`config.mk`:
```
export PLATFORM = asap7
export DESIGN_NAME = uart_rx_fifo_flat
export DESIGN_NICKNAME = d
export VERILOG_FILES = /design/src/rtl/uart_pkg.sv /design/src/rtl/uart_rx_fifo_if.sv /design/src/rtl/uart_rx_fifo_buf.sv /design/src/rtl/uart_rx_fifo.sv /design/src/flat_wrapper.sv
export SDC_FILE = /design/constraint.sdc
export NUM_CORES = 1
export LEC_CHECK = 0
export ABC_AREA = 1
export BUFFER_PORTS_ARGS = -buffer_cell BUFx3_ASAP7_75t_R
export CAP_MARGIN = 20
export CORE_MARGIN = 0.75
export CORE_UTILIZATION = 31
export CORNER = TC
export CTS_BUF_LIST = BUFx8_ASAP7_75t_R
export DETAILED_ROUTE_END_ITERATION = 10
export PLACE_DENSITY_LB_ADDON = 0.2
export RECOVER_POWER = 100
export SLEW_MARGIN = 10
export SYNTH_ARGS = -nofsm -noshare
export SYNTH_HDL_FRONTEND = slang
export SYNTH_HIERARCHICAL = 1
export SYNTH_MINIMUM_KEEP_SIZE = 0
export SYNTH_SLANG_ARGS = --single-unit
```
`constraint.sdc`:
```
# times in ps, capacitances in fF
create_clock -name clk -period 765 [get_ports clk]
set_input_delay 153 -clock clk [delete_from_list [all_inputs] [get_ports clk]]
set_output_delay 153 -clock clk [all_outputs]
set_load 0.5 [all_outputs]
```
`src/rtl/uart_pkg.sv`:
```
// uart_pkg -- shared UART definitions, imported by the receiver and transmitter.
// Contents: receive FSM state encoding and the data-bits-per-frame constant.
package uart_pkg;

   localparam int UART_DATA_BITS = 8;

   typedef enum logic [2:0] {
      IDLE   = 3'd0,
      START  = 3'd1,
      DATA   = 3'd2,
      PARITY = 3'd3,
      STOP   = 3'd4
   } uart_rx_state_t;

endpackage

```
`src/rtl/uart_rx_fifo_if.sv`:
```
// uart_rx_fifo_if -- consumer-side bundle of the UART receiver.
// Signals: rx_data/rx_valid (FIFO head), rx_pop (consume head),
//          frame_err/overrun (sticky flags), err_clr (clear flags),
//          parity_err (sticky, only with UART_RX_PARITY_EN defined).
// Modports: master = receiver side, slave = consumer side.
interface uart_rx_fifo_if;
   import uart_pkg::*;

   logic [UART_DATA_BITS-1:0] rx_data;
   logic                      rx_valid;
   logic                      rx_pop;
   logic                      frame_err;
   logic                      overrun;
   logic                      err_clr;
`ifdef UART_RX_PARITY_EN
   logic                      parity_err;
`endif

   modport master (
`ifdef UART_RX_PARITY_EN
      output parity_err,
`endif
      output rx_data, rx_valid, frame_err, overrun,
      input  rx_pop, err_clr
   );

   modport slave (
`ifdef UART_RX_PARITY_EN
      input  parity_err,
`endif
      input  rx_data, rx_valid, frame_err, overrun,
      output rx_pop, err_clr
   );

endinterface

```
`src/rtl/uart_rx_fifo_buf.sv`:
```
// uart_rx_fifo_buf -- receive FIFO, power-of-two depth, head shown combinationally.
// Ports: clk, reset_n (async active-low), push/push_data (write), pop/pop_data
//        (read head), full, empty, count.
// A pop while empty is ignored. A push while full is only accepted when a
// pop happens in the same cycle; otherwise the new byte is dropped.
module uart_rx_fifo_buf #(
   parameter int DEPTH = 4,
   parameter int WIDTH = 8
) (
   input  logic                       clk,
   input  logic                       reset_n,
   input  logic                       push,
   input  logic [WIDTH-1:0]           push_data,
   input  logic                       pop,
   output logic [WIDTH-1:0]           pop_data,
   output logic                       full,
   output logic                       empty,
   output logic [$clog2(DEPTH):0]     count
);

   localparam int AW = $clog2(DEPTH);

   logic [WIDTH-1:0] mem [DEPTH];
   logic [AW-1:0]    wr_ptr;
   logic [AW-1:0]    rd_ptr;
   logic             push_ok;
   logic             pop_ok;

   assign full     = (count == (AW+1)'(DEPTH));
   assign empty    = (count == '0);
   assign pop_ok   = pop && !empty;
   assign push_ok  = push && (!full || pop_ok);
   assign pop_data = mem[rd_ptr];

   always_ff @(posedge clk or negedge reset_n) begin
      if (!reset_n) begin
         for (int i = 0; i < DEPTH; i++) begin
            mem[i] <= '0;
         end
         wr_ptr <= '0;
         rd_ptr <= '0;
         count  <= '0;
      end else begin
         if (push_ok) begin
            mem[wr_ptr] <= push_data;
            wr_ptr      <= wr_ptr + 1'b1;
         end
         if (pop_ok) begin
            rd_ptr <= rd_ptr + 1'b1;
         end
         if (push_ok && !pop_ok) begin
            count <= count + 1'b1;
         end else if (!push_ok && pop_ok) begin
            count <= count - 1'b1;
         end
      end
   end

endmodule

```
`src/rtl/uart_rx_fifo.sv`:
```
// uart_rx_fifo -- UART receiver (8N1) feeding a small receive FIFO.
// Ports: clk (system clock), reset_n (async active-low), uart_rx (serial in,
//        idle high, asynchronous), rx_if (master modport: rx_data, rx_valid,
//        rx_pop, frame_err, overrun, err_clr, and parity_err when enabled).
// Build option: define UART_RX_PARITY_EN to receive 8E1 frames; a parity
// mismatch discards the byte and sets the sticky parity_err flag.
//
// state  | meaning
// IDLE   | line idle, waiting for the first synchronized low sample
// START  | down-count to mid start bit; high there means glitch, back to IDLE
// DATA   | sample 8 data bits LSB first, one every CLKS_PER_BIT clocks
// PARITY | sample even-parity bit (UART_RX_PARITY_EN only)
// STOP   | sample stop bit; after a low stop bit, hold until line is high
module uart_rx_fifo
   import uart_pkg::*;
#(
   parameter int CLKS_PER_BIT = 5000,
   parameter int FIFO_DEPTH   = 4
) (
   input  logic           clk,
   input  logic           reset_n,
   input  logic           uart_rx,
   uart_rx_fifo_if.master rx_if
);

   localparam int CNT_W = $clog2(CLKS_PER_BIT);
   localparam logic [CNT_W-1:0] CNT_HALF = CNT_W'(CLKS_PER_BIT/2 - 1);
   localparam logic [CNT_W-1:0] CNT_BIT  = CNT_W'(CLKS_PER_BIT - 1);

   localparam logic [2:0] ST_IDLE   = IDLE;
   localparam logic [2:0] ST_START  = START;
   localparam logic [2:0] ST_DATA   = DATA;
`ifdef UART_RX_PARITY_EN
   localparam logic [2:0] ST_PARITY = PARITY;
`endif
   localparam logic [2:0] ST_STOP   = STOP;

   logic [1:0]                sync;
   logic                      rx_s;
   logic [2:0]                state;
   logic [CNT_W-1:0]          cnt;
   logic                      cnt_done;
   logic [2:0]                bit_idx;
   logic [UART_DATA_BITS-1:0] shreg;
   logic                      hold;
   logic                      stop_smp;
   logic                      push;
   logic                      frame_set;
   logic                      pop_ok;
   logic                      overrun_set;
   logic                      fifo_full;
   logic                      fifo_empty;
   logic [$clog2(FIFO_DEPTH):0] fifo_count;
`ifdef UART_RX_PARITY_EN
   logic                      par_bad;
   logic                      parity_set;
`endif

   // Synchronizer flops reset high so the idle line is not seen as a start bit.
   always_ff @(posedge clk or negedge reset_n) begin
      if (!reset_n) begin
         sync <= 2'b11;
      end else begin
         sync <= {sync[0], uart_rx};
      end
   end

   assign rx_s     = sync[1];
   assign cnt_done = (cnt == '0);

   always_ff @(posedge clk or negedge reset_n) begin
      if (!reset_n) begin
         state   <= ST_IDLE;
         cnt     <= '0;
         bit_idx <= '0;
         shreg   <= '0;
         hold    <= 1'b0;
`ifdef UART_RX_PARITY_EN
         par_bad <= 1'b0;
`endif
      end else begin
         case (state)
            ST_IDLE: begin
               if (!rx_s) begin
                  state <= ST_START;
                  cnt   <= CNT_HALF;
               end
            end
            ST_START: begin
               if (!cnt_done) begin
                  cnt <= cnt - 1'b1;
               end else if (rx_s) begin
                  state <= ST_IDLE;
               end else begin
                  state   <= ST_DATA;
                  cnt     <= CNT_BIT;
                  bit_idx <= '0;
               end
            end
            ST_DATA: begin
               if (!cnt_done) begin
                  cnt <= cnt - 1'b1;
               end else begin
                  shreg <= {rx_s, shreg[UART_DATA_BITS-1:1]};
                  cnt   <= CNT_BIT;
                  if (bit_idx == 3'(UART_DATA_BITS - 1)) begin
`ifdef UART_RX_PARITY_EN
                     state <= ST_PARITY;
`else
                     state <= ST_STOP;
`endif
                  end else begin
                     bit_idx <= bit_idx + 1'b1;
                  end
               end
            end
`ifdef UART_RX_PARITY_EN
            ST_PARITY: begin
               if (!cnt_done) begin
                  cnt <= cnt - 1'b1;
               end else begin
                  par_bad <= parity_set;
                  state   <= ST_STOP;
                  cnt     <= CNT_BIT;
               end
            end
`endif
            ST_STOP: begin
               if (hold) begin
                  if (rx_s) begin
                     hold  <= 1'b0;
                     state <= ST_IDLE;
                  end
               end else if (!cnt_done) begin
                  cnt <= cnt - 1'b1;
               end else if (rx_s) begin
                  state <= ST_IDLE;
               end else begin
                  hold <= 1'b1;
               end
            end
            default: begin
               state <= ST_IDLE;
               cnt   <= '0;
               hold  <= 1'b0;
            end
         endcase
      end
   end

   // Push happens on the stop-sample cycle itself so the byte is visible
   // at the FIFO head on the very next clock.
   assign stop_smp  = (state == ST_STOP) && cnt_done && !hold;
   assign frame_set = stop_smp && !rx_s;
`ifdef UART_RX_PARITY_EN
   assign parity_set = (state == ST_PARITY) && cnt_done && (^{shreg, rx_s});
   assign push       = stop_smp && rx_s && !par_bad;
`else
   assign push       = stop_smp && rx_s;
`endif

   assign pop_ok      = rx_if.rx_pop && !fifo_empty;
   assign overrun_set = push && fifo_full && !pop_ok;

   uart_rx_fifo_buf #(
      .DEPTH (FIFO_DEPTH),
      .WIDTH (UART_DATA_BITS)
   ) u_buf (
      .clk       (clk),
      .reset_n   (reset_n),
      .push      (push),
      .push_data (shreg),
      .pop       (rx_if.rx_pop),
      .pop_data  (rx_if.rx_data),
      .full      (fifo_full),
      .empty     (fifo_empty),
      .count     (fifo_count)
   );

   assign rx_if.rx_valid = (fifo_count != '0);

   // A set in the same cycle as err_clr wins, so no event is lost.
   always_ff @(posedge clk or negedge reset_n) begin
      if (!reset_n) begin
         rx_if.frame_err  <= 1'b0;
         rx_if.overrun    <= 1'b0;
`ifdef UART_RX_PARITY_EN
         rx_if.parity_err <= 1'b0;
`endif
      end else begin
         rx_if.frame_err  <= frame_set   || (rx_if.frame_err  && !rx_if.err_clr);
         rx_if.overrun    <= overrun_set || (rx_if.overrun    && !rx_if.err_clr);
`ifdef UART_RX_PARITY_EN
         rx_if.parity_err <= parity_set  || (rx_if.parity_err && !rx_if.err_clr);
`endif
      end
   end

endmodule

```
`src/flat_wrapper.sv`:
```
// flat-port wrapper written by rule: the top's interface ports become plain ports
module uart_rx_fifo_flat import uart_pkg::*;
#(
   parameter int CLKS_PER_BIT = 5000,
   parameter int FIFO_DEPTH   = 4
)
  (clk, reset_n, uart_rx, rx_if_rx_data, rx_if_rx_valid, rx_if_frame_err, rx_if_overrun, rx_if_rx_pop, rx_if_err_clr);
  uart_rx_fifo_if rx_if_i ();
  input  logic clk;
  input  logic reset_n;
  input  logic uart_rx;
  output wire logic [$bits(rx_if_i.rx_data)-1:0] rx_if_rx_data;
  output wire logic [$bits(rx_if_i.rx_valid)-1:0] rx_if_rx_valid;
  output wire logic [$bits(rx_if_i.frame_err)-1:0] rx_if_frame_err;
  output wire logic [$bits(rx_if_i.overrun)-1:0] rx_if_overrun;
  input wire logic [$bits(rx_if_i.rx_pop)-1:0] rx_if_rx_pop;
  input wire logic [$bits(rx_if_i.err_clr)-1:0] rx_if_err_clr;
  assign rx_if_rx_data = rx_if_i.rx_data;
  assign rx_if_rx_valid = rx_if_i.rx_valid;
  assign rx_if_frame_err = rx_if_i.frame_err;
  assign rx_if_overrun = rx_if_i.overrun;
  assign rx_if_i.rx_pop = rx_if_rx_pop;
  assign rx_if_i.err_clr = rx_if_err_clr;
  uart_rx_fifo #(.CLKS_PER_BIT(CLKS_PER_BIT), .FIFO_DEPTH(FIFO_DEPTH)) u_core (.clk(clk), .reset_n(reset_n), .uart_rx(uart_rx), .rx_if(rx_if_i));
endmodule
```
Word level (Yosys, flattened, before mapping)
Index checks and enable logic that the tools add are counted.
{ "totals": {"register_bits": 71, "inputBits": 5, "out_inout_bits": 11, "elab_cells": 108} }
{ "classes": {"n_addsub": 6, "n_lt_le_gt_ge": 3, "n_eq_ne": 15, "muxes": 33, "n_bitwise": 2, "n_reduce_logical": 34} }
{ "op_table": {"columns": ["cell", "count"], "rows": [
  ["2-to-1 mux 13 bit", 6],
  ["case mux 13 bit (4 select lines)", 1],
  ["2-to-1 mux 3 bit", 13],
  ["bitwise mux 32 bit", 1],
  ["2-to-1 mux 8 bit", 3],
  ["binary-select mux 8 bit (select 2 bit)", 1],
  ["demux 8 bit (select 2 bit)", 1],
  ["logical AND 1 bit", 13],
  ["logical NOT 13 bit", 1],
  ["subtractor 13 x 1 -> 13 bit (second input constant)", 1],
  ["case mux 3 bit (4 select lines)", 1],
  ["inequality test 2 bit (second input constant)", 5],
  ["AND reduction 5 bit", 2],
  ["== test 3 bit (second input constant)", 3],
  ["logical NOT 1 bit", 7],
  ["adder 3 x 1 -> 3 bit (second input constant)", 2],
  [">= comparator 3 bit (second input constant)", 2],
  ["logical NOT 3 bit", 2],
  ["inequality test 2 x 1 -> 1 bit (second input constant)", 3],
  ["NOT 2 -> 3 bit", 2],
  ["case mux 3 bit (2 select lines)", 1],
  ["adder 2 x 1 -> 2 bit (second input constant)", 2],
  ["AND reduction 4 bit", 1],
  ["nonzero test 2 bit", 2],
  ["other kinds (13)", 17]
]} }

Logic depth before layout (Yosys ltp)
Gate-level depths: netlist (run 1).
{ "logic_depth": {"depth_word": 9, "mapped_depth": 16, "depth_no_buf": 16} }

Hierarchy
The synthesis (run 1) kept the hierarchy.
{ "by_module_without_submodules": {"columns": ["mod", "instances", "cells_per_inst", "area_each_um2", "seq_area_each_um2"], "rows": [
  ["uart_rx_fifo", 1, 238, 31.872, 12.131],
  ["uart_rx_fifo_buf", 1, 199, 29.976, 14.784]
]} }

Worst setup path after synthesis (run 1)
OpenSTA, ideal clock, no wires.
{ "synth_timing": {"path_kind": "register -> register", "start": "register u_core.cnt[0]", "end": "register u_core.u_buf.count[2]", "setup_ps": 22.7, "arrival_ps": 463.2, "required_time_ps": 742.3, "setup_slack_ps": 279.2, "path_stages_with_launch": 17, "n_path_buf": 0, "period_less_slack_ps": 485.8, "path_cell_list": "DFFASRHQNx1 -> NAND2x2 -> NOR2x2 -> AND2x2 -> NAND2x1 -> NOR2x1 -> AND3x1 -> INVx1 -> AOI21x1 -> NAND2x1 -> INVx1 -> FAx1 -> INVx1 -> OAI21x1 -> INVx1 -> OAI21x1 -> NAND2x1"} }
{ "synth_via": {"elab_chain_cells": 8, "word_cells_on_any_way": 10, "classes_between": "mux (1); reduce/logical (9)"} }
{ "synth_lines": {"columns": ["element", "line_no", "source"], "rows": [
  ["from (decl)", "uart_rx_fifo.sv:41", "logic [CNT_W-1:0] cnt;"],
  ["from (signal assigned)", "uart_rx_fifo.sv:91", "cnt <= cnt - 1'b1;"],
  ["from (signal assigned)", "uart_rx_fifo.sv:102", "cnt <= cnt - 1'b1;"],
  ["from (signal assigned)", "uart_rx_fifo.sv:135", "cnt <= cnt - 1'b1;"],
  ["logical NOT 13 bit *", "uart_rx_fifo.sv:69", "assign cnt_done = (cnt == '0);"],
  ["logical AND 1 bit * (2 in series)", "uart_rx_fifo.sv:153", "assign stop_smp = (state == ST_STOP) && cnt_done && !hold;"],
  ["logical AND 1 bit *", "uart_rx_fifo.sv:159", "assign push = stop_smp && rx_s;"],
  ["named net u_core.push", "uart_rx_fifo.sv:47", "logic push;"],
  ["logical AND 1 bit *", "uart_rx_fifo_buf.sv:32", "assign push_ok = push && (!full || pop_ok);"],
  ["logical NOT 1 bit", "uart_rx_fifo_buf.sv:53", "end else if (!push_ok && pop_ok) begin"],
  ["logical AND 1 bit", "uart_rx_fifo_buf.sv:53", null],
  ["nonzero test 2 bit (no line)", null, null],
  ["to (signal assigned)", "uart_rx_fifo_buf.sv:52", "count <= count + 1'b1;"],
  ["to (signal assigned)", "uart_rx_fifo_buf.sv:54", "count <= count - 1'b1;"],
  ["to (decl)", "uart_rx_fifo_buf.sv:18", "output logic [$clog2(DEPTH):0] count"]
]} }
The timed path passes the listed nets; every way through them passes the cells marked *.
A chain may end at the register's enable or synchronous reset.

Worst setup path after layout (run 1)
{ "layout_timing": {"start": "register u_core.u_buf.rd_ptr[1]", "end": "output rx_if_rx_data[7]"} }
{ "layout_via": {"elab_chain_cells": 4} }
{ "layout_lines": {"columns": ["element", "line_no", "source"], "rows": [
  ["from (decl)", "uart_rx_fifo_buf.sv:25", "logic [AW-1:0] rd_ptr;"],
  ["from (signal assigned)", "uart_rx_fifo_buf.sv:49", "rd_ptr <= rd_ptr + 1'b1;"],
  ["NOT 2 -> 3 bit (not written as such)", "uart_rx_fifo_buf.sv:33", "assign pop_data = mem[rd_ptr];"],
  ["binary-select mux 8 bit (select 2 bit)", "uart_rx_fifo_buf.sv:33", null],
  ["2-to-1 mux 8 bit (not written as such) (2 in series)", "uart_rx_fifo_buf.sv:33", null],
  ["to (decl)", "flat_wrapper.sv:12", "output wire logic [$bits(rx_if_i.rx_data)-1:0] rx_if_rx_data;"]
]} }
No other way between the ends. The select of a mux whose other input is x is not followed.

==> reports/results.md, run 1 <==
* finished with violations — outcome
* max-slew violations — violations in the final reports
* 0 — total global routing overflow
* DFFASRHQNx1 — top_reg_cell synth
* 0.171 — share of cells above drive strength 1
* 67.9 µm² — area after detailed placement
* 446 µm — M2 wire length
* 759 µm — final HPWL from detailed placement
* 1830 µm — global-route wire length before repair
* 15 — count of input and output buffers
* false — setup repair after global routing missed its margin
* 0 — number of hold violations in the final report
* 1.74 µm — routed length per placed instance
* -0.0379 — max-slew headroom at the worst pin
* 27 — number of unique standard cell types used by synthesis
* 0 — ANT nets after route
* 332 ps — transition time at the pin with the least slew margin
* 0 — setup fix buffers added after clock tree synthesis
* M5 — Highest Signal Layer
* 3,765 — vias in the first global route
* 16 ps — clock-pin slew of the registers on the worst-case setup and hold paths
* 72 — fin. max-slew vios
* 0 — # Max-Cap Violations
* 244 µm² — Die Area
* 0.530 — gp weighted congestion
* 0 — number of instances resized during post-cts repair
* 4 — Initial DRT Pass Iterations
* 0.669 — period utilization
* 9 — total clock buffers created by CTS
* 578 µm — M3 WL post-DR
* 71 — number of clock sinks
* 16 — I/O pin cnt
* 0.00112 V — IR drop worst, VDD
* 46.9 ps — Hold WS
* 3,892 — overall via count from detail_route
* 0.435 — register area share after synthesis
* 0.313 — initial standard-cell utilization of the core
* 17 — largest fanout on the critical path
* 3810 mW/mm² — Cell Pwr Density
* 54 ps — Worst-Skew Late Latency
* 527 — fin nets
* built — clock tree from TritonCTS
* 52 µm — wire length on M4
* DFFASRHQNx1, NAND2x1, INVx1 — most common library cells after synthesis
* 612 ps — data required time of the critical path
* 0 — number of diodes added for antenna fixing
* 15.6 µm — Die Span X
* 69.1 µm² — cell area after layout
* 1950 MHz — maximum achievable frequency
* 512 ps — final critical-path required period
* 0 — quantity of hold-fixing buffers added after cts
* 15.6 µm — height of the die
* 957 — number of filler cells placed in the layout
* 0 ps — Setup TNS
* 6.19 — detailed-route vias per instance
* 0.435 — area share of the largest cell type after synthesis
* 1100 µm — total routed wirelength
* 11.6% — area growth from synthesis to layout
* 59 — violation count after the first detailed-routing iteration
* 0 — DRC violation count after routing
* 3 — number of levels the H-tree was split into
* 72 — pin count of the biggest net entering global routing
* 52 — num rows
* register — category of the worst setup path launch point
* 614 — Placed Cells
* 0.0588 — GRT Overall Usage
* 253 ps — crit path setup slack, layout
* 61.8 µm² — netlist area before placement
* 71 — register bit count reported by yosys
* 0 — number of endpoints failing setup at the final stage
* primary output — Setup crit end kind
* 242 ps — setup slack at placement
* 2 — Clock Path Buffers
* 1.00 — fraction of registers with async set/reset
* 2.95 ps — worst-case clock skew
* 437 — cell count after synthesis
* 34 — Syn. warnings
* 629 — Cell Count, Final, Fillers Out
* 359 ps — Arrival @ worst endpoint
* 0.142 µm² — post-synthesis average cell area
* DFFASRHQNx1 — leading area contributor after synthesis
* BUFx8 — clock tree root buffer cell
* register to primary output — class of the most critical setup path
* register to register — type of the most critical hold path
* 260 ps — flop-to-flop setup slack
* 198 µm² — placeable core area
* 53.8 nW — standby leakage power
* DFFASRHQNx1, NAND2x1, AO21x1 — largest cells by area after synthesis
-- final timing paths --
| path | endpoint | cells after the start | from |
|---|---|---|---|
| min in group asynchronous | u_core/u_buf/mem[16] | 1 | reset_n |
| max in group asynchronous | u_core/sync[1] | 1 | reset_n |
| max reg2reg | u_core/u_buf/count[2] | 16 | u_core/cnt[0] |
| min reg2reg | u_core/sync[1] | 1 | u_core/sync[0] |
| max | rx_if_rx_data[7] | 5 | u_core/u_buf/rd_ptr[1] |
| min | u_core/sync[1] | 1 | u_core/sync[0] |
-- flip-flops by register name, summed over array words and instances, names as in the netlist, 2 cells and up --
name                 flops
u_core/cnt              13
u_core/u_buf/rd_ptr      2
u_core/bit_idx           3
u_core/u_buf/count       3
u_core/u_buf/wr_ptr      2
u_core/shreg             8
u_core/state             3
u_core/sync              2
u_core/u_buf/mem        32
-- worst max-delay path, cell delays in order (launching register included) --
cell,delay [ps]
DFFASRHQNx1,112
INVx1,90
AO21x1,42
AO21x1,24
NAND2x1,14
BUFx2,20
-- power by group --
part           switching, mW  internal [mW]  total, mW
Clock                 0.0427         0.0430     0.0857
Sequential            0.0133         0.0899      0.103
Combinational         0.0376         0.0367     0.0743
Total                 0.0936          0.170      0.263
-- routing by layer --
metal  GRT usage  up-vias
M2         0.127     2244
M3         0.124      123
M1             -     1504
M4        0.0199       21
M6             0        0
M5        0.0143        0
M7             0        -
-- metrics by stage --
step,util,power [mW]
after CTS,0.353,0.269
after global placement,0.342,0.183
after global routing,0.349,0.275
after floorplan,-,0.164
after detailed placement,0.343,0.183
final,0.349,0.263
-- cell families (layout without fill, tap and decap cells) --
logic type,after synthesis,in the layout,synth area share
AND/OR/NAND/NOR,146,146,0.240
flip-flops,71,71,0.435
AO/OA/AOI/OAI,137,137,0.227
other,2,71,0.00141
XOR/XNOR,11,11,0.0285
buffers and inverters,69,88,0.0648
adder cells (fa/ha/maj),1,1,0.00330
-- layout by cell type (no fill, tap or decap) --
cell,synthesis,final
BUFx2,5,14
INVx6,0,1
INVx1,54,55
XOR2x2,9,9
NAND2x2,11,4
INVx4,1,1
TIEHIx1,2,71
AO32x1,1,1
NOR3x1,6,6
BUFx8,0,9
INVx3,0,1
NAND2x1,71,78
NAND3x1,10,10
BUFx3,1,2
AO21x1,49,49
OA21x2,34,34
INVx2,2,5
XNOR2x2,2,2
FAx1,1,1
DFFASRHQNx1,71,71
NOR2x2,3,1
NOR2x1,26,28
AND3x1,11,11
OAI21x1,27,27
AND2x2,6,7
OR3x1,1,1
AOI21x1,26,26
-- layout make-up --
type / count / area, µm² / share of cell area
repair buffers: 16 / 1.20 / 0.0173
inverters: 57 / 2.52 / 0.0365
well taps: 104 / 3.03 / 0.0439
multi-input cells: 295 / 30.3 / 0.438
clock inverters: 6 / 0.452 / 0.00655
tie cells: 71 / 3.11 / 0.0450
clock buffers: 9 / 1.57 / 0.0228
flip-flops and latches: 71 / 26.9 / 0.390
No activity file was read; power rests on OpenSTA's default activity.
==> run 2, diff against run 1 <==
==> constraint.sdc (replaced) <==
# times in ps, capacitances in fF
create_clock -name clk -period 490 [get_ports clk]
set_input_delay 98 -clock clk [delete_from_list [all_inputs] [get_ports clk]]
set_output_delay 98 -clock clk [all_outputs]
set_load 0.5 [all_outputs]
==> reports/results.md, run 2 (synthesis results as in run 1) <==
* complete, no violations — outcome
* NAND2x1 — most common cell after layout, fill and taps aside
* u_core/cnt[1] — startpoint of the worst setup timing path
* 0 ps — Setup TNS, unchanged
* 44.9 ps — Hold WS, -1.99 ps
* 0.355 — share of total power consumed by net switching, -0.000413
* 33.0 ps — setup slack at placement, -209 ps
* 0.351 — Flop pwr share, -0.041
* 493 ps — Arrival @ worst endpoint, +135 ps
* 15.6 µm — height of the die, unchanged
* 0 — DRC violation count after routing, unchanged
* 0.313 — initial standard-cell utilization of the core, unchanged
* 52 — num rows, unchanged
* 244 µm² — Die Area, unchanged
* 1870 µm — global-route wire length before repair, +2.5%
* 32 — number of flip-flops in the largest register, unchanged
* 3,942 — overall via count from detail_route, +1.3%
* u_core/u_buf/count[2] — RR Endpoint
* 61 — violation count after the first detailed-routing iteration, +3.4%
* 32.1 ps — crit path setup slack, layout, -221 ps
* NAND2x1, DFFASRHQNx1, TIEHIx1 — most frequent cells in the layout
* 6 — largest fanout on the critical path, -11
* 0 — ANT nets after route, unchanged
* 531 — fin nets, +0.76%
* 1,016 — number of filler cells placed in the layout, +6.2%
* register — Setup crit end kind
* BUFx8 — clock tree root buffer cell
* 2180 MHz — maximum achievable frequency
* 3,864 — vias in the first global route, +2.6%
* 3 — number of levels the H-tree was split into, unchanged
* 6110 mW/mm² — Cell Pwr Density, +60%
* 458 ps — final critical-path required period
* 618 — Placed Cells, +0.65%
* 526 ps — data required time of the critical path, -86 ps
* input pin to register — type of the most critical hold path
* 54 ps — Worst-Skew Late Latency, about the same
* 152 µW — P_sw, +62%
* register to register — class of the most critical setup path
* 0 — number of diodes added for antenna fixing, unchanged
* 0 — # Max-Cap Violations, unchanged
* 0.187 — share of cells above drive strength 1, +0.0154
* 0 — quantity of hold-fixing buffers added after cts, unchanged
* 16 — I/O pin cnt, unchanged
* 13.0% — area growth from synthesis to layout
* 15 — count of input and output buffers, unchanged
* 9 — total clock buffers created by CTS, unchanged
* 55.0 nW — standby leakage power, +2.1%
* 0 — total global routing overflow, unchanged
* 0 — setup fix buffers added after clock tree synthesis, unchanged
* 2 — Clock Path Buffers, unchanged
* built — clock tree from TritonCTS
* 0 — fin. max-slew vios, -100%
* 30.5 µm² — multi-input combinational cell area, +0.77%
* u_core/u_buf/mem x32, u_core/cnt x13, u_core/shreg x8 — biggest registers after layout
* 2.88 ps — worst-case clock skew, -0.0716 ps
* 0.552 — gp weighted congestion, +4.1%
* 0.306 — Comb pwr share, +0.024
* 2 — Initial DRT Pass Iterations, -2
* 1.74 µm — routed length per placed instance, about the same
* 15 — Worst Reg-to-Reg Cells, -1
* 0.0599 — GRT Overall Usage, +0.00112
* 634 — Cell Count, Final, Fillers Out, +0.79%
* 16 ps — clock-pin slew of the registers on the worst-case setup and hold paths, about the same
* u_core/cnt[1] — reg-to-reg critical path startpoint
* 32 ps — flop-to-flop setup slack, -227 ps
* false — setup repair after global routing missed its margin
* 26.9 µm² — area used by sequential logic in the layout, unchanged
* 0.934 — period utilization
* 0 — number of endpoints failing setup at the final stage, unchanged
* 1110 µm — total routed wirelength, +0.82%
* 0 — number of hold violations in the final report, unchanged
* 0 — number of instances resized during post-cts repair, unchanged
* 275 µW — Internal Power, +62%
* 71 — number of clock sinks, unchanged
* 0.343 — clock network fraction of total power, +0.017
* 180 ps — transition time at the pin with the least slew margin, -153 ps
* register — category of the worst setup path launch point
* 38 — pin count of the biggest net entering global routing, -47%
* 0.439 — max-slew headroom at the worst pin, +0.477
* u_core/u_buf/count[2] — timing endpoint of the critical path
* 6.22 — detailed-route vias per instance, +0.49%
* 0.00181 V — IR drop worst, VDD, +62%
* 15.6 µm — Die Span X, unchanged
* u_core/u_buf/mem — largest register by flop count
* 198 µm² — placeable core area, unchanged
* 771 µm — final HPWL from detailed placement, +1.5%
[run 2: changes by cell type in the layout (fill, tap and decap cells not counted)]
cell | previous run | this run
INVx5 | 0 | 3
NAND2x1 | 78 | 75
NAND2x2 | 4 | 7
BUFx2 | 14 | 16
BUFx3 | 2 | 4
INVx2 | 5 | 3
BUFx8 | 9 | 10
INVx3 | 1 | 0
INVx4 | 1 | 2
INVx6 | 1 | 0
NOR2x1 | 28 | 27
NOR2x2 | 1 | 2
[run 2: area by class of cell]
| cell class | count | share of cell area |
|---|---|---|
| clock buffers | 10 | 0.0250 |
| repair buffers | 20 | 0.0217 |
| multi-input cells | 295 | 0.436 |
| well taps | 104 | 0.0434 |
| tie cells | 71 | 0.0444 |
| clock inverters | 6 | 0.00772 |
| flip-flops and latches | 71 | 0.385 |
| inverters | 57 | 0.0361 |
[run 2: power by group through the flow]
stage | combinational (mW) | clock [mW] | sequential, mW
after floorplan | 0.101 | 0 | 0.154
after global placement | 0.136 | 0 | 0.154
after detailed placement | 0.137 | 0 | 0.153
after CTS | 0.137 | 0.150 | 0.150
after global routing | 0.138 | 0.155 | 0.151
final | 0.131 | 0.146 | 0.150
[run 2: worst min-delay path by stage]
| stage | endpoint | slack (ps) | from | cells after the start |
|---|---|---|---|---|
| after floorplan | u_core/sync[1] | 47 | u_core/sync[0] | 1 |
| after global placement | u_core/sync[1] | 48 | u_core/sync[0] | 1 |
| after detailed placement | u_core/sync[1] | 47 | u_core/sync[0] | 1 |
| after CTS | u_core/sync[0] | 41 | uart_rx | 1 |
| after global routing | u_core/sync[0] | 41 | uart_rx | 1 |
| final | u_core/sync[0] | 45 | uart_rx | 1 |
[run 2: routing by layer]
metal	track usage	wire (µm)	vias up
M2	0.125	444	2304
M5	0.0162	20	0
M1	-	-	1513
M4	0.0175	46	19
M3	0.131	594	106
M6	0	0	0
M7	0	0	-
[run 2: critical path, stage by stage (launching register included)]
cell         delay (ps)
DFFASRHQNx1          70
NAND2x1              36
NOR2x2               29
AND2x2               35
NAND2x1              23
NOR2x1               25
AND3x1               30
INVx1                20
AOI21x1              15
NAND2x1              24
INVx1                19
FAx1                 34
INVx1                28
AOI21x1              20
OAI21x1              12
NAND2x1              15
[run 2: stage by stage]
| step | util | area [µm²] | power (mW) |
|---|---|---|---|
| after global routing | 0.353 | 69.9 | 0.444 |
| after CTS | 0.356 | 70.5 | 0.437 |
| after floorplan | - | 64.9 | 0.256 |
| after detailed placement | 0.345 | 68.2 | 0.290 |
| final | 0.353 | 69.9 | 0.427 |
| after global placement | 0.345 | 68.2 | 0.289 |
==> run 3, diff against run 2 <==
--- a/config.mk
+++ b/config.mk
@@ -5,7 +5,6 @@
 export SDC_FILE = /design/constraint.sdc
 export NUM_CORES = 1
 export LEC_CHECK = 0
-export ABC_AREA = 1
 export BUFFER_PORTS_ARGS = -buffer_cell BUFx3_ASAP7_75t_R
 export CAP_MARGIN = 20
 export CORE_MARGIN = 0.75
@@ -13,7 +12,7 @@
 export CORNER = TC
 export CTS_BUF_LIST = BUFx8_ASAP7_75t_R
 export DETAILED_ROUTE_END_ITERATION = 10
-export PLACE_DENSITY_LB_ADDON = 0.2
+export PLACE_DENSITY_LB_ADDON = 0.1
 export RECOVER_POWER = 100
 export SLEW_MARGIN = 10
 export SYNTH_ARGS = -nofsm -noshare
==> reports/results.md, run 3 <==
* 71 — violation count after the first detailed-routing iteration, +16%
* 496 ps — Arrival @ worst endpoint, +3 ps
* 44.7 ps — Hold WS, -0.192 ps
* register to register — class of the most critical setup path
* DFFASRHQNx1, TIEHIx1, INVx1 — most frequent cells in the layout
* 4 — Initial DRT Pass Iterations, +2
* 32 — number of flip-flops in the largest register, unchanged
* 0.199 — max-slew headroom at the worst pin, -0.240
* 15 — count of input and output buffers, unchanged
* 2230 MHz — maximum achievable frequency, +2.0%
* 537 ps — data required time of the critical path, +12 ps
* 0.446 — register area share after synthesis, +0.0104
* 2 — Clock Path Buffers, unchanged
* 0.243 — share of the synthesized area in compound gates (AO/OA/AOI/OAI), +0.0156
* 0 — fin. max-slew vios, unchanged
* 14 — largest fanout on the critical path, +8
* 9 — total clock buffers created by CTS, unchanged
* 0.201 — simple-gate share of the synthesized area, -0.0389
* 54 ps — Worst-Skew Late Latency, about the same
* 1160 µm — total routed wirelength, +5.0%
* DFFASRHQNx1 — most frequent cell after synthesis
* 449 ps — final critical-path required period, -9.10 ps
* 3 — number of levels the H-tree was split into, unchanged
* false — setup repair after global routing missed its margin
* 15.5 µm — height of the die, -1.1%
* 0.0607 — GRT Overall Usage, +0.000779
* 1.91 µm — routed length per placed instance, +9.3%
* 71 — number of clock sinks, unchanged
* 56 — pin count of the biggest net entering global routing, +47%
* 0.916 — period utilization, -0.0186
* 43 — number of unique standard cell types used by synthesis, +59%
* input pin to register — type of the most critical hold path
* register — category of the worst setup path launch point
* 0.00177 V — IR drop worst, VDD, -2.0%
* 51 — num rows, -1.9%
* DFFASRHQNx1, INVx1, NAND2x1 — most common library cells after synthesis
* 609 — Cell Count, Final, Fillers Out, -3.9%
* 0.00555 — synthesized-area fraction occupied by adder cells, +0.00225
* BUFx8 — clock tree root buffer cell
* 0 ps — Setup TNS, unchanged
* 0 — number of hold violations in the final report, unchanged
* 52.7 nW — standby leakage power, -4.0%
* 192 µm² — placeable core area, -3.1%
* 15.5 µm — Die Span X, -1.1%
* DFFASRHQNx1, NAND2x1, OA21x2 — largest cells by area after synthesis
* 944 — number of filler cells placed in the layout, -7.1%
* 26.9 µm² — area used by sequential logic in the layout, unchanged
* built — clock tree from TritonCTS
* complete, no violations — outcome
* u_core/u_buf/mem — largest register by flop count
* 0.141 µm² — post-synthesis average cell area, about the same
* 0 — total global routing overflow, unchanged
* u_core/u_buf/mem x32, u_core/cnt x13, u_core/shreg x8 — biggest registers after layout
* 0.280 — share of cells above drive strength 1, +0.0933
* 16 — I/O pin cnt, unchanged
* 3,570 — vias in the first global route, -7.6%
* DFFASRHQNx1 — top_reg_cell synth
* 1850 µm — global-route wire length before repair, -1.2%
* 0 — ANT nets after route, unchanged
* 0.509 — gp weighted congestion, -7.8%
* 0.446 — area share of the largest cell type after synthesis, +0.0104
* 256 ps — transition time at the pin with the least slew margin, +76.9 ps
* 6.63 — detailed-route vias per instance, +6.7%
* 1.00 — fraction of registers with async set/reset, unchanged
* 28.0 µm² — multi-input combinational cell area, -8.1%
* 71 — register bit count reported by yosys, unchanged
* 3830 mW/mm² — Cell Pwr Density, -37%
* 0 — # Max-Cap Violations, unchanged
* 0 — quantity of hold-fixing buffers added after cts, unchanged
* 16 ps — clock-pin slew of the registers on the worst-case setup and hold paths, about the same
* register — Setup crit end kind
* 60.4 µm² — netlist area before placement, -2.3%
* 427 — cell count after synthesis, -2.3%
* 0 — number of instances resized during post-cts repair, unchanged
* 3.36 ps — worst-case clock skew, +0.486 ps
* 0 — DRC violation count after routing, unchanged
* 34 — Syn. warnings, unchanged
* 0 — setup fix buffers added after clock tree synthesis, unchanged
* 595 — Placed Cells, -3.7%
* DFFASRHQNx1 — leading area contributor after synthesis
* 11.1% — area growth from synthesis to layout
* 510 — fin nets, -4.0%
* 0 — number of endpoints failing setup at the final stage, unchanged
* 763 µm — final HPWL from detailed placement, -1.0%
* compound AO/OA/AOI/OAI gates — main combinational cell family by area after synthesis
* 0.315 — initial standard-cell utilization of the core, +0.00231
* 0 — number of diodes added for antenna fixing, unchanged
* 239 µm² — Die Area, -2.1%
* 4,040 — overall via count from detail_route, +2.5%
* 0.0186 — post-synthesis share of cell area spent on xor and xnor gates, -0.00994
[run 3: cell count changes after synthesis, sizes merged, moves of 6 or more]
cell / previous run / this run
NOR2: 29 / 3
AOI21: 26 / 2
NAND2: 82 / 59
OAI21: 27 / 6
OA21: 34 / 48
OA211: 0 / 14
AND4: 0 / 11
AND3: 11 / 21
BUF: 12 / 22
NAND3: 10 / 2
NOR3: 6 / 0
OR3: 1 / 7
XOR2: 9 / 3
[run 3: cell families after synthesis]
logic type	Yosys count
AO/OA/AOI/OAI	137
AND/OR/NAND/NOR	124
XOR/XNOR	7
flip-flops	71
adder cells (fa/ha/maj)	2
other	2
buffers and inverters	84
[run 3: final timing paths]
path | slack (ps) | cells past startpoint | end | startpoint
min in group asynchronous | 94 | 1 | u_core/u_buf/mem[27] | reset_n
setup reg to reg | 41 | 8 | u_core/u_buf/count[2] | u_core/cnt[5]
max in group asynchronous | 257 | 2 | u_core/hold | reset_n
hold / removal | 45 | 1 | u_core/sync[0] | uart_rx
setup / recovery | 41 | 8 | u_core/u_buf/count[2] | u_core/cnt[5]
hold reg to reg | 46 | 1 | u_core/sync[1] | u_core/sync[0]
[run 3: critical path, stage by stage, from the launching register on]
cell and delay, ps:
DFFASRHQNx1 77, AND4x2 59, AND3x1 68, AND4x2 66
OA211x2 36, FAx1 23, OR3x1 40, OA211x2 37
AO221x1 31
[run 3: where the power goes]
part           switching (mW)  total, mW  internal [mW]
clock                  0.0653      0.131         0.0657
sequential            0.00114      0.108          0.107
combinational          0.0119     0.0183        0.00639
total                  0.0783      0.257          0.179
[run 3: per-stage QoR]
| step | instance area [µm²] | worst slack [ps] | power, mW | utilization |
|---|---|---|---|---|
| floorplan | 63.4 | 86.5 | 0.122 | - |
| global placement | 65.7 | 64.0 | 0.130 | 0.342 |
| detailed placement | 65.7 | 61.7 | 0.130 | 0.342 |
| CTS | 67.6 | 59.0 | 0.260 | 0.352 |
| global route | 67.1 | 28.8 | 0.267 | 0.350 |
| finish | 67.1 | 41.2 | 0.257 | 0.350 |
[run 3: final cells by class]
cell class	count	area share
multi-input combinational	270	0.418
timing repair buffer	19	0.0215
inverter	62	0.0406
clock inverter	5	0.00500
sequential	71	0.401
clock buffer	9	0.0235
tap	102	0.0443
tie	71	0.0463
[run 3: metal layers]
metal  wire [µm]  vias up  global-route usage  part of all wire
M1             -     1528                   -                 -
M2           523     2370               0.143              0.45
M3           572      118               0.121              0.49
M4            42       24              0.0133             0.036
M5            23        0              0.0196             0.020
M6             0        0                   0                 0
M7             0        -                   0                 0
